File: src/rtl/us_dist_filter_pkg.sv
// Shared definitions for the ultrasonic distance filter and its users.
// The default sizes are also used by the hcsr04 front ends.
package us_pkg;

  localparam int unsigned DefaultWidth       = 16;
  localparam int unsigned DefaultMaxCount    = 3800;
  localparam int unsigned DefaultRejectLimit = 3;
  localparam int unsigned HistDepth          = 4;

  typedef enum logic [1:0] {
    StScan    = 2'd0,
    StLoad    = 2'd1,
    StCompute = 2'd2,
    StWrite   = 2'd3
  } us_state_e;

endpackage

File: src/rtl/us_dist_filter_avg4.sv
// Per-channel 4-entry distance history with primed flags.
// One shared adder tree produces the sum for the channel picked by sel.
module us_avg4
  import us_pkg::*;
#(
  parameter int unsigned NUM_CHANNELS = 9,
  parameter int unsigned WIDTH        = DefaultWidth,
  parameter int unsigned SEL_WIDTH    = 4
) (
  input  logic                 clk,
  input  logic                 rst,
  input  logic [SEL_WIDTH-1:0] sel,
  input  logic                 load,
  input  logic [WIDTH-1:0]     din,
  output logic                 primed,
  output logic [WIDTH+1:0]     sum
);

  logic [WIDTH-1:0]        hist_q [NUM_CHANNELS][HistDepth];
  logic [NUM_CHANNELS-1:0] primed_q;

  always_ff @(posedge clk or posedge rst) begin
    if (rst) begin
      primed_q <= '0;
      for (int c = 0; c < NUM_CHANNELS; c++) begin
        for (int k = 0; k < HistDepth; k++) begin
          hist_q[c][k] <= '0;
        end
      end
    end else if (load) begin
      if (!primed_q[sel]) begin
        // First accepted sample seeds the whole window so the average starts at it.
        for (int k = 0; k < HistDepth; k++) begin
          hist_q[sel][k] <= din;
        end
        primed_q[sel] <= 1'b1;
      end else begin
        for (int k = 0; k < HistDepth - 1; k++) begin
          hist_q[sel][k] <= hist_q[sel][k+1];
        end
        hist_q[sel][HistDepth-1] <= din;
      end
    end
  end

  assign primed = primed_q[sel];

  always_comb begin
    sum = '0;
    for (int k = 0; k < HistDepth; k++) begin
      sum = sum + {2'b00, hist_q[sel][k]};
    end
  end

endmodule

File: src/rtl/us_dist_filter.sv
// Multi-channel ultrasonic distance filter: edge capture, round-robin scanner,
// outlier rejection and 4-sample moving average per channel.
module us_dist_filter
  import us_pkg::*;
#(
  parameter int unsigned NUM_CHANNELS = 9,
  parameter int unsigned WIDTH        = DefaultWidth,
  parameter int unsigned MAX_COUNT    = DefaultMaxCount,
  parameter int unsigned REJECT_LIMIT = DefaultRejectLimit
) (
  input  logic                          clk,
  input  logic                          rst,
  input  logic [NUM_CHANNELS*WIDTH-1:0] ticks_in,
  input  logic [NUM_CHANNELS-1:0]       valid_in,
  output logic [NUM_CHANNELS*WIDTH-1:0] dist_out,
  output logic [NUM_CHANNELS-1:0]       dist_valid,
  output logic [NUM_CHANNELS-1:0]       upd,
  output logic [NUM_CHANNELS-1:0]       overrun
);

  localparam int unsigned PtrW = (NUM_CHANNELS > 1) ? $clog2(NUM_CHANNELS) : 1;
  localparam int unsigned RejW = $clog2(REJECT_LIMIT + 1);

  localparam logic [WIDTH-1:0] MaxVal = WIDTH'(MAX_COUNT);
  localparam logic [RejW-1:0]  RejMax = RejW'(REJECT_LIMIT);
  localparam logic [PtrW-1:0]  LastCh = PtrW'(NUM_CHANNELS - 1);

  us_state_e               state_q;
  logic [PtrW-1:0]         ptr_q;
  logic [PtrW-1:0]         ptr_next;
  logic                    armed_q;
  logic [NUM_CHANNELS-1:0] valid_q;
  logic [NUM_CHANNELS-1:0] pending_q;
  logic [NUM_CHANNELS-1:0] pending_d;
  logic [NUM_CHANNELS-1:0] capture;
  logic [WIDTH-1:0]        sample_q [NUM_CHANNELS];
  logic [WIDTH-1:0]        work_q;
  logic [RejW-1:0]         rej_q [NUM_CHANNELS];
  logic [WIDTH-1:0]        dist_q [NUM_CHANNELS];

  logic             primed;
  logic [WIDTH+1:0] sum;
  logic [WIDTH-1:0] avg;
  logic [WIDTH-1:0] wr_val;
  logic             reject;
  logic             at_limit;
  logic             wr_en;
  logic             hist_load;

  // armed_q masks the first cycle after reset so a level already high is not an edge.
  assign capture  = armed_q ? (valid_in & ~valid_q) : '0;
  assign ptr_next = (ptr_q == LastCh) ? '0 : ptr_q + 1'b1;

  always_comb begin
    pending_d = pending_q;
    if (state_q == StLoad) begin
      pending_d[ptr_q] = 1'b0;
    end
    pending_d = pending_d | capture;
  end

  always_ff @(posedge clk or posedge rst) begin
    if (rst) begin
      armed_q   <= 1'b0;
      valid_q   <= '0;
      pending_q <= '0;
      overrun   <= '0;
      for (int i = 0; i < NUM_CHANNELS; i++) begin
        sample_q[i] <= '0;
      end
    end else begin
      armed_q   <= 1'b1;
      valid_q   <= valid_in;
      pending_q <= pending_d;
      overrun   <= overrun | (capture & pending_q);
      for (int i = 0; i < NUM_CHANNELS; i++) begin
        if (capture[i]) begin
          sample_q[i] <= ticks_in[WIDTH*i +: WIDTH];
        end
      end
    end
  end

  assign reject    = (work_q == '0) || (work_q >= MaxVal);
  assign hist_load = (state_q == StCompute) && !reject;
  assign avg       = WIDTH'(sum >> 2);
  assign at_limit  = (rej_q[ptr_q] == RejMax);
  assign wr_en     = at_limit || primed;
  assign wr_val    = at_limit ? MaxVal : avg;

  us_avg4 #(
    .NUM_CHANNELS(NUM_CHANNELS),
    .WIDTH       (WIDTH),
    .SEL_WIDTH   (PtrW)
  ) u_avg4 (
    .clk   (clk),
    .rst   (rst),
    .sel   (ptr_q),
    .load  (hist_load),
    .din   (work_q),
    .primed(primed),
    .sum   (sum)
  );

  always_ff @(posedge clk or posedge rst) begin
    if (rst) begin
      state_q    <= StScan;
      ptr_q      <= '0;
      work_q     <= '0;
      dist_valid <= '0;
      upd        <= '0;
      for (int i = 0; i < NUM_CHANNELS; i++) begin
        rej_q[i]  <= '0;
        dist_q[i] <= '0;
      end
    end else begin
      upd <= '0;
      unique case (state_q)
        StScan: begin
          if (pending_q[ptr_q]) begin
            state_q <= StLoad;
          end else begin
            ptr_q <= ptr_next;
          end
        end
        StLoad: begin
          work_q  <= sample_q[ptr_q];
          state_q <= StCompute;
        end
        StCompute: begin
          if (!reject) begin
            rej_q[ptr_q] <= '0;
          end else if (rej_q[ptr_q] != RejMax) begin
            rej_q[ptr_q] <= rej_q[ptr_q] + 1'b1;
          end
          state_q <= StWrite;
        end
        StWrite: begin
          if (wr_en) begin
            dist_q[ptr_q]     <= wr_val;
            dist_valid[ptr_q] <= 1'b1;
            upd[ptr_q]        <= (wr_val != dist_q[ptr_q]);
          end
          ptr_q   <= ptr_next;
          state_q <= StScan;
        end
      endcase
    end
  end

  for (genvar g = 0; g < NUM_CHANNELS; g++) begin : g_dist
    assign dist_out[WIDTH*g +: WIDTH] = dist_q[g];
  end

endmodule
File: config.mk
export PLATFORM = asap7
export DESIGN_NAME = us_dist_filter
export DESIGN_NICKNAME = d
export VERILOG_FILES = /design/src/rtl/us_dist_filter_pkg.sv /design/src/rtl/us_dist_filter_avg4.sv /design/src/rtl/us_dist_filter.sv
export SDC_FILE = /design/constraint.sdc
export NUM_CORES = 2
export LEC_CHECK = 0
export ABC_AREA = 0
export ABC_CLOCK_PERIOD_IN_PS = 4610
export BUFFER_PORTS_ARGS = -buffer_cell BUFx2_ASAP7_75t_R
export CAP_MARGIN = 20
export CORE_MARGIN = 2
export CORE_UTILIZATION = 33
export CORNER = BC
export DETAILED_ROUTE_END_ITERATION = 8
export HOLD_SLACK_MARGIN = 15.0
export SLEW_MARGIN = 20
export SYNTH_ARGS = -nofsm -noshare
export SYNTH_HDL_FRONTEND = slang
export SYNTH_SLANG_ARGS = --single-unit
File: constraint.sdc
# times in ps, capacitances in fF
create_clock -name clk -period 4610 [get_ports clk]
set_clock_uncertainty 20 [all_clocks]
set_input_delay 230.5 -clock clk [delete_from_list [all_inputs] [get_ports clk]]
set_output_delay 230.5 -clock clk [all_outputs]
set_load 2 [all_outputs]
# ---- Word level (Yosys, flattened, before mapping)
# Cells that the tools add are included.
dict set report word_totals {
  in_bits 155
  register_bits 959
  latchBits 0
  elab_cells 173
  ram_bits 0
  output_inout_bits 171
  memories 0
  mem_bits_ro 0
}
dict set report op_classes {
  multipliers 0
  n_bitwise 14
  reduce_logical 13
  eq_ne 10
  div 0
  magnitude_cmp 5
  muxes 53
  shift 0
  n_addsub 5
}
# operator n
set ops {}
lappend ops {{bitwise mux 576 bit} 8}
lappend ops {{demux 64 bit (select 4 bit)} 4}
lappend ops {{two-way mux 576 bit} 1}
lappend ops {{binary-select mux 64 bit (select 4 bit)} 1}
lappend ops {{two-way mux 64 bit} 3}
lappend ops {{bitwise mux 144 bit} 1}
lappend ops {{binary-select mux 16 bit (select 4 bit)} 2}
lappend ops {{two-way mux 16 bit} 7}
lappend ops {{demux 16 bit (select 4 bit)} 1}
lappend ops {{two-way mux 48 bit} 1}
lappend ops {{adder 18 x 16 -> 18 bit} 2}
lappend ops {{bitwise AND 9 bit} 4}
lappend ops {{two-way mux 18 bit} 2}
lappend ops {{two-way mux 9 bit} 4}
lappend ops {{bitwise OR 9 bit} 4}
lappend ops {{two-way mux 32 bit} 1}
lappend ops {{bitwise AND 18 bit} 1}
lappend ops {{bitwise mux 18 bit} 1}
lappend ops {{inverter 18 bit} 1}
lappend ops {{inverter 9 bit} 2}
lappend ops {{adder 16 x 16 -> 17 bit} 1}
lappend ops {{greater-or-equal comparator 16 x 12 -> 1 bit (second input constant)} 1}
lappend ops {{zero test 16 bit} 1}
lappend ops {{!= test 16 bit} 1}
lappend ops {{other kinds (28)} 45}

# ---- Depth between registers and ports, before layout
dict set report depth {
  depth_word 12
  depth_mapped 36
  depth_no_buf 27
}

# ---- Modules after synthesis
# A second synthesis with hierarchy kept.
dict set report unflattened {
  hier_cells 5864
  area_unflattened_um2 810.619
}
# module area_each_um2 seq_area_each_um2 instances cells_per_inst
set by_module_without_submodules {}
lappend by_module_without_submodules {us_avg4 517.342 221.762 1 3747}
lappend by_module_without_submodules {us_dist_filter 293.277 141.776 1 2117}

# ---- Worst setup path after synthesis
# No wires, ideal clock.
dict set report synth_path {
  path_kind {register to register}
  startpoint {register ptr_q[1]}
  endpoint {register upd[0]}
  path_buffers 14
  period_less_slack_ps 831.9
  stages_incl_launch_ff 35
  arrival_ps 807.0
  t_required_ps 4585.1
  path_slack_ps 3778.1
  path_cell_list {DFFASRHQNx1 BUFx6f BUFx6f BUFx6f BUFx3 BUFx3 BUFx3 BUFx2 BUFx3 BUFx3 BUFx2 BUFx2 NAND2x1 OA211x2 OR3x1 AO32x1 BUFx2 INVx1 FAx1 FAx1 INVx1 AO221x1 AO21x1 AO21x1 NAND2x1 AND4x1 BUFx2 XNOR2x2 OR4x1 AO211x2 OR4x1 OR4x1 AO221x1 BUFx6f AND2x4}
}
dict set report synth_via {
  elab_chain_cells 12
  word_cells_on_any_way 27
  cone_classes {add/sub (3); order compare (2); eq/ne (2); mux (16); bitwise (2); reduce/logical (2)}
}
# item line
set synth_rtl {}
lappend synth_rtl {{start: declaration} us_dist_filter.sv:29} ;# logic [PtrW-1:0] ptr_q;
lappend synth_rtl {{start signal: assignment} us_dist_filter.sv:123} ;# ptr_q <= ptr_next;
lappend synth_rtl {{start signal: assignment} us_dist_filter.sv:144} ;# ptr_q <= ptr_next;
lappend synth_rtl {{inverter 4 -> 5 bit (not written as such)} {us_dist_filter_avg4.sv:51, us_dist_filter.sv:87, us_dist_filter.sv:142}}
lappend synth_rtl {{binary-select mux 64 bit (select 4 bit)} us_dist_filter_avg4.sv:51} ;# sum = sum + {2'b00, hist_q[sel][k]};
lappend synth_rtl {{two-way mux 64 bit (not written as such) (2 in a row)} us_dist_filter_avg4.sv:51}
lappend synth_rtl {{adder 16 x 16 -> 17 bit} us_dist_filter_avg4.sv:51}
lappend synth_rtl {{adder 18 x 16 -> 18 bit (2 in a row)} us_dist_filter_avg4.sv:51}
lappend synth_rtl {{two-way mux 16 bit} us_dist_filter.sv:89} ;# assign wr_val = at_limit ? MaxVal : avg;
lappend synth_rtl {{!= test 16 bit} us_dist_filter.sv:142} ;# upd[ptr_q] <= (wr_val != dist_q[ptr_q]);
lappend synth_rtl {{bitwise AND 9 bit (no source line)} n/a}
lappend synth_rtl {{two-way mux 9 bit (*)} us_dist_filter.sv:139} ;# if (wr_en) begin
lappend synth_rtl {{two-way mux 9 bit (*)} us_dist_filter.sv:118} ;# unique case (state_q)
lappend synth_rtl {{end signal: indexed assignment} us_dist_filter.sv:142}
lappend synth_rtl {{end: declaration} us_dist_filter.sv:17} ;# output logic [NUM_CHANNELS-1:0] upd,
# Every way passes the cells marked *; elsewhere a longest branch is shown, timed or not. The select of a mux whose other input is x is not followed.
# A chain may end at the register's enable or synchronous reset.

# ---- Worst setup path after layout
dict set report layout_path {
  startpoint {register ptr_q[1]}
  endpoint {register upd[4]}
}
# Same word-level chain as after synthesis.

==> flow_metrics.tcl <==
set metrics [dict create \
    io_buffers 325 \
    clockBufferDepth 3 \
    wl_per_cell_um 3.30 \
    yosysMostFrequentCell "DFFASRHQNx1" \
    finalHoldViolCount 0 \
    grtUsageTotal_pct 9.66 \
    period_minus_slack_ps 1048 \
    total_power_mw 2.19 \
    route.detailed.drc 0 \
    r2r_start "ptr_q[1]" \
    tns_ps 0 \
    rows 180 \
    grt_max_degree 111 \
    p_leak_nw 463 \
    dpl_cell_area_um2 840 \
    layout-drive-gt1-share_pct 29.1 \
    postSynthCellCount 5805 \
    final_util_pct 36.7 \
    fmax_mhz 955 \
    worstReg2RegEnd "upd[4]" \
    overflow 0 \
    cp_max_fo 100 \
    core_area_um2 2380 \
    peakVddDrop_uv 2480 \
    die_y_um 53.0 \
    postCtsResizedCells 0 \
    final.fill_count 11100 \
    hold_class "flip-flop to flip-flop" \
    io_pins 326 \
    synth_cell_types 46 \
    drt_wl_total_mm 23.8 \
    cts-root-buf "BUFx16f" \
    critical_path_arrival_ps 1100 \
    dp_hpwl_mm 14.4 \
    cp-startpoint "ptr_q[1]" \
    design_area_um2 872 \
    hold_buffers 0 \
    route.vias.total 59700 \
    yosysSeqAreaShare_pct 45.9 \
    async_flop_share_pct 100 \
    wl_m4_mm 3.21 \
    wl_m3_mm 11.3 \
    clk_pin_slew_ps 18 \
    critPathLaunchType "flip-flop" \
    yosysTopAreaCell "DFFASRHQNx1" \
    h-tree-depth 2 \
    drv_slew 0 \
    clkLatencyLatePin_ps 80 \
    synth_ff_type "DFFASRHQNx1" \
    p_per_area_nw_per_um2 2520 \
    rsz0062_at_grt "false" \
    criticalPathCategory "flip-flop to flip-flop" \
    multi_input_area_um2 359 \
    die_area_um2 2810 \
    setup_ws_ps 3562 \
    avgViaCountPerCell 8.29 \
    maxCapViolCount 0 \
    synth_area_leaders "DFFASRHQNx1 46%, NAND2x1 8.9%, OA21x2 7.5%" \
    hold_slack_ps 16.1 \
    syn2layout_area_growth_pct 9.96 \
    outcome "complete, no violations" \
    synth_common_cells "959 x DFFASRHQNx1, 807 x NAND2x1, 718 x INVx1, 582 x OA21x2, 566 x AO21x1" \
    regArea_um2 364 \
    dp_cells 7093 \
    layout.nets 6882 \
    drt_iter0_markers 1689 \
    post-place-ws_ps 3616 \
    yosysTopAreaCellShare_pct 45.9 \
    r2r_setup_slack_ps 3562 \
    grt_pass1_vias 50000 \
    tightest_slew_ps 290 \
    drt-pass1-iter-count 4 \
    drt-m2-wl_mm 8.77 \
    crit_end "upd[4]" \
    finalSetupViolCount 0 \
    grt_pass1_wl_mm 33.6 \
    slew_headroom_pct 9.43 \
    numClockSinks 959 \
    yosys_register_bits 959 \
    numCtsBuffers 50 \
    finalCritPeriodShare_pct 22.7 \
    cts_tree "done" \
    cts_setup_buffers 0 \
    final_cells 7201 \
    yosys_warnings 1 \
    drtAntennaViolNets 0 \
    die_x_um 53.0 \
    rr_worst_depth 25 \
    start_util_pct 33.3 \
    worstSetupEndpointType "flip-flop" \
    antennaDiodeCount 0 \
    required_ps 4662 \
    gp_congestion 0.586 \
    synth_area_um2 793 \
    syn-mean-instance-area_um2 0.137 \
]
-- how the worst min path moves through the flow --
stage | from | endpoint | cells past startpoint
2_1_floorplan | u_avg4.primed_q[2] | u_avg4.primed_q[2] | 1
3_3_place_gp | u_avg4.primed_q[3] | u_avg4.primed_q[3] | 1
3_5_place_dp | u_avg4.primed_q[2] | u_avg4.primed_q[2] | 1
4_1_cts | u_avg4.hist_q[45] | u_avg4.hist_q[61] | 1
5_1_grt | u_avg4.primed_q[2] | u_avg4.primed_q[2] | 1
6_report | u_avg4.hist_q[45] | u_avg4.hist_q[61] | 1
-- logic make-up (layout without fill, tap and decap cells) --
group           Yosys count  after routing  share of synthesized area (%)
compound gates         1910           1910                           25.3
simple gates           1602           1602                           17.9
buf+inv                1234           1220                           8.95
flops                   959            959                           45.9
xor+xnor                 63             63                           1.28
fa+ha+maj                36             36                          0.752
other cells               1            960                        0.00552
-- final cells by class --
cell class,instances,share of cell area (%)
repair buffers,410,4.02
well taps,451,1.51
flip-flops and latches,959,41.7
tie cells,960,4.82
clock inverters,20,0.288
inverters,718,3.61
clock buffers,72,2.92
multi-input cells,3611,41.1
-- state kept, by name (all words and copies together), names as in the netlist, 16 cells and up --
signal / cells
rej_q: 18
dist_out: 144
u_avg4.hist_q: 576
sample_q: 144
work_q: 16
-- power by group --
group | switching [mW] | internal [mW] | leakage (nW) | total [mW]
logic | 0.911 | 0.701 | 335 | 1.61
clock network | 0.119 | 0.168 | 27.5 | 0.287
registers | 0.0356 | 0.259 | 101 | 0.295
-- critical path, stage by stage (launching register included) --
cell         delay, ps
DFFASRHQNx1        107
BUFx6f              44
BUFx6f              59
OA211x2             45
OR3x1               22
AO32x1              47
OR2x2               31
OAI21x1             11
AO31x2              25
AOI221x1            13
OR4x1               34
AO21x1              23
XNOR2x2             25
FAx1                72
XNOR2x2             39
OR3x1               15
OA21x2              15
OA211x2             19
AND4x1              56
XNOR2x2             36
OR4x1               27
AO211x2             17
OR4x1               29
OR4x1               30
AO221x1             50
AND2x4              26
-- cells in the final DEF (no fill, tap or decap), drive strengths merged, types with 5 or more instances in the layout --
cell type / netlist / layout
AO221: 8 / 8
AOI21: 107 / 107
BUF: 516 / 482
OR4: 8 / 8
FA: 17 / 17
OA21: 582 / 582
DFFASRHQN: 959 / 959
TIEHI: 1 / 960
AO21: 566 / 566
AO32: 95 / 95
INV: 718 / 735
NAND2: 808 / 808
XNOR2: 32 / 32
MAJ: 19 / 19
NOR2: 93 / 93
OR3: 184 / 184
OA211: 445 / 445
AO31: 5 / 5
XOR2: 31 / 31
AOI211: 7 / 7
AND3: 170 / 170
OAI21: 61 / 61
OR2: 174 / 174
AND2: 150 / 150
OAI22: 16 / 16
-- layer usage --
| layer | up-vias | GRT usage [%] | share of wire [%] |
|---|---|---|---|
| M7 | - | 0.0351 | 0.042 |
| M6 | 4 | 0 | 0.0042 |
| M5 | 7 | 1.33 | 2.1 |
| M4 | 378 | 3.06 | 14 |
| M3 | 4749 | 19.1 | 47 |
| M2 | 34500 | 23.7 | 37 |
| M1 | 20100 | - | - |
Power figures use the tool's default switching activity.
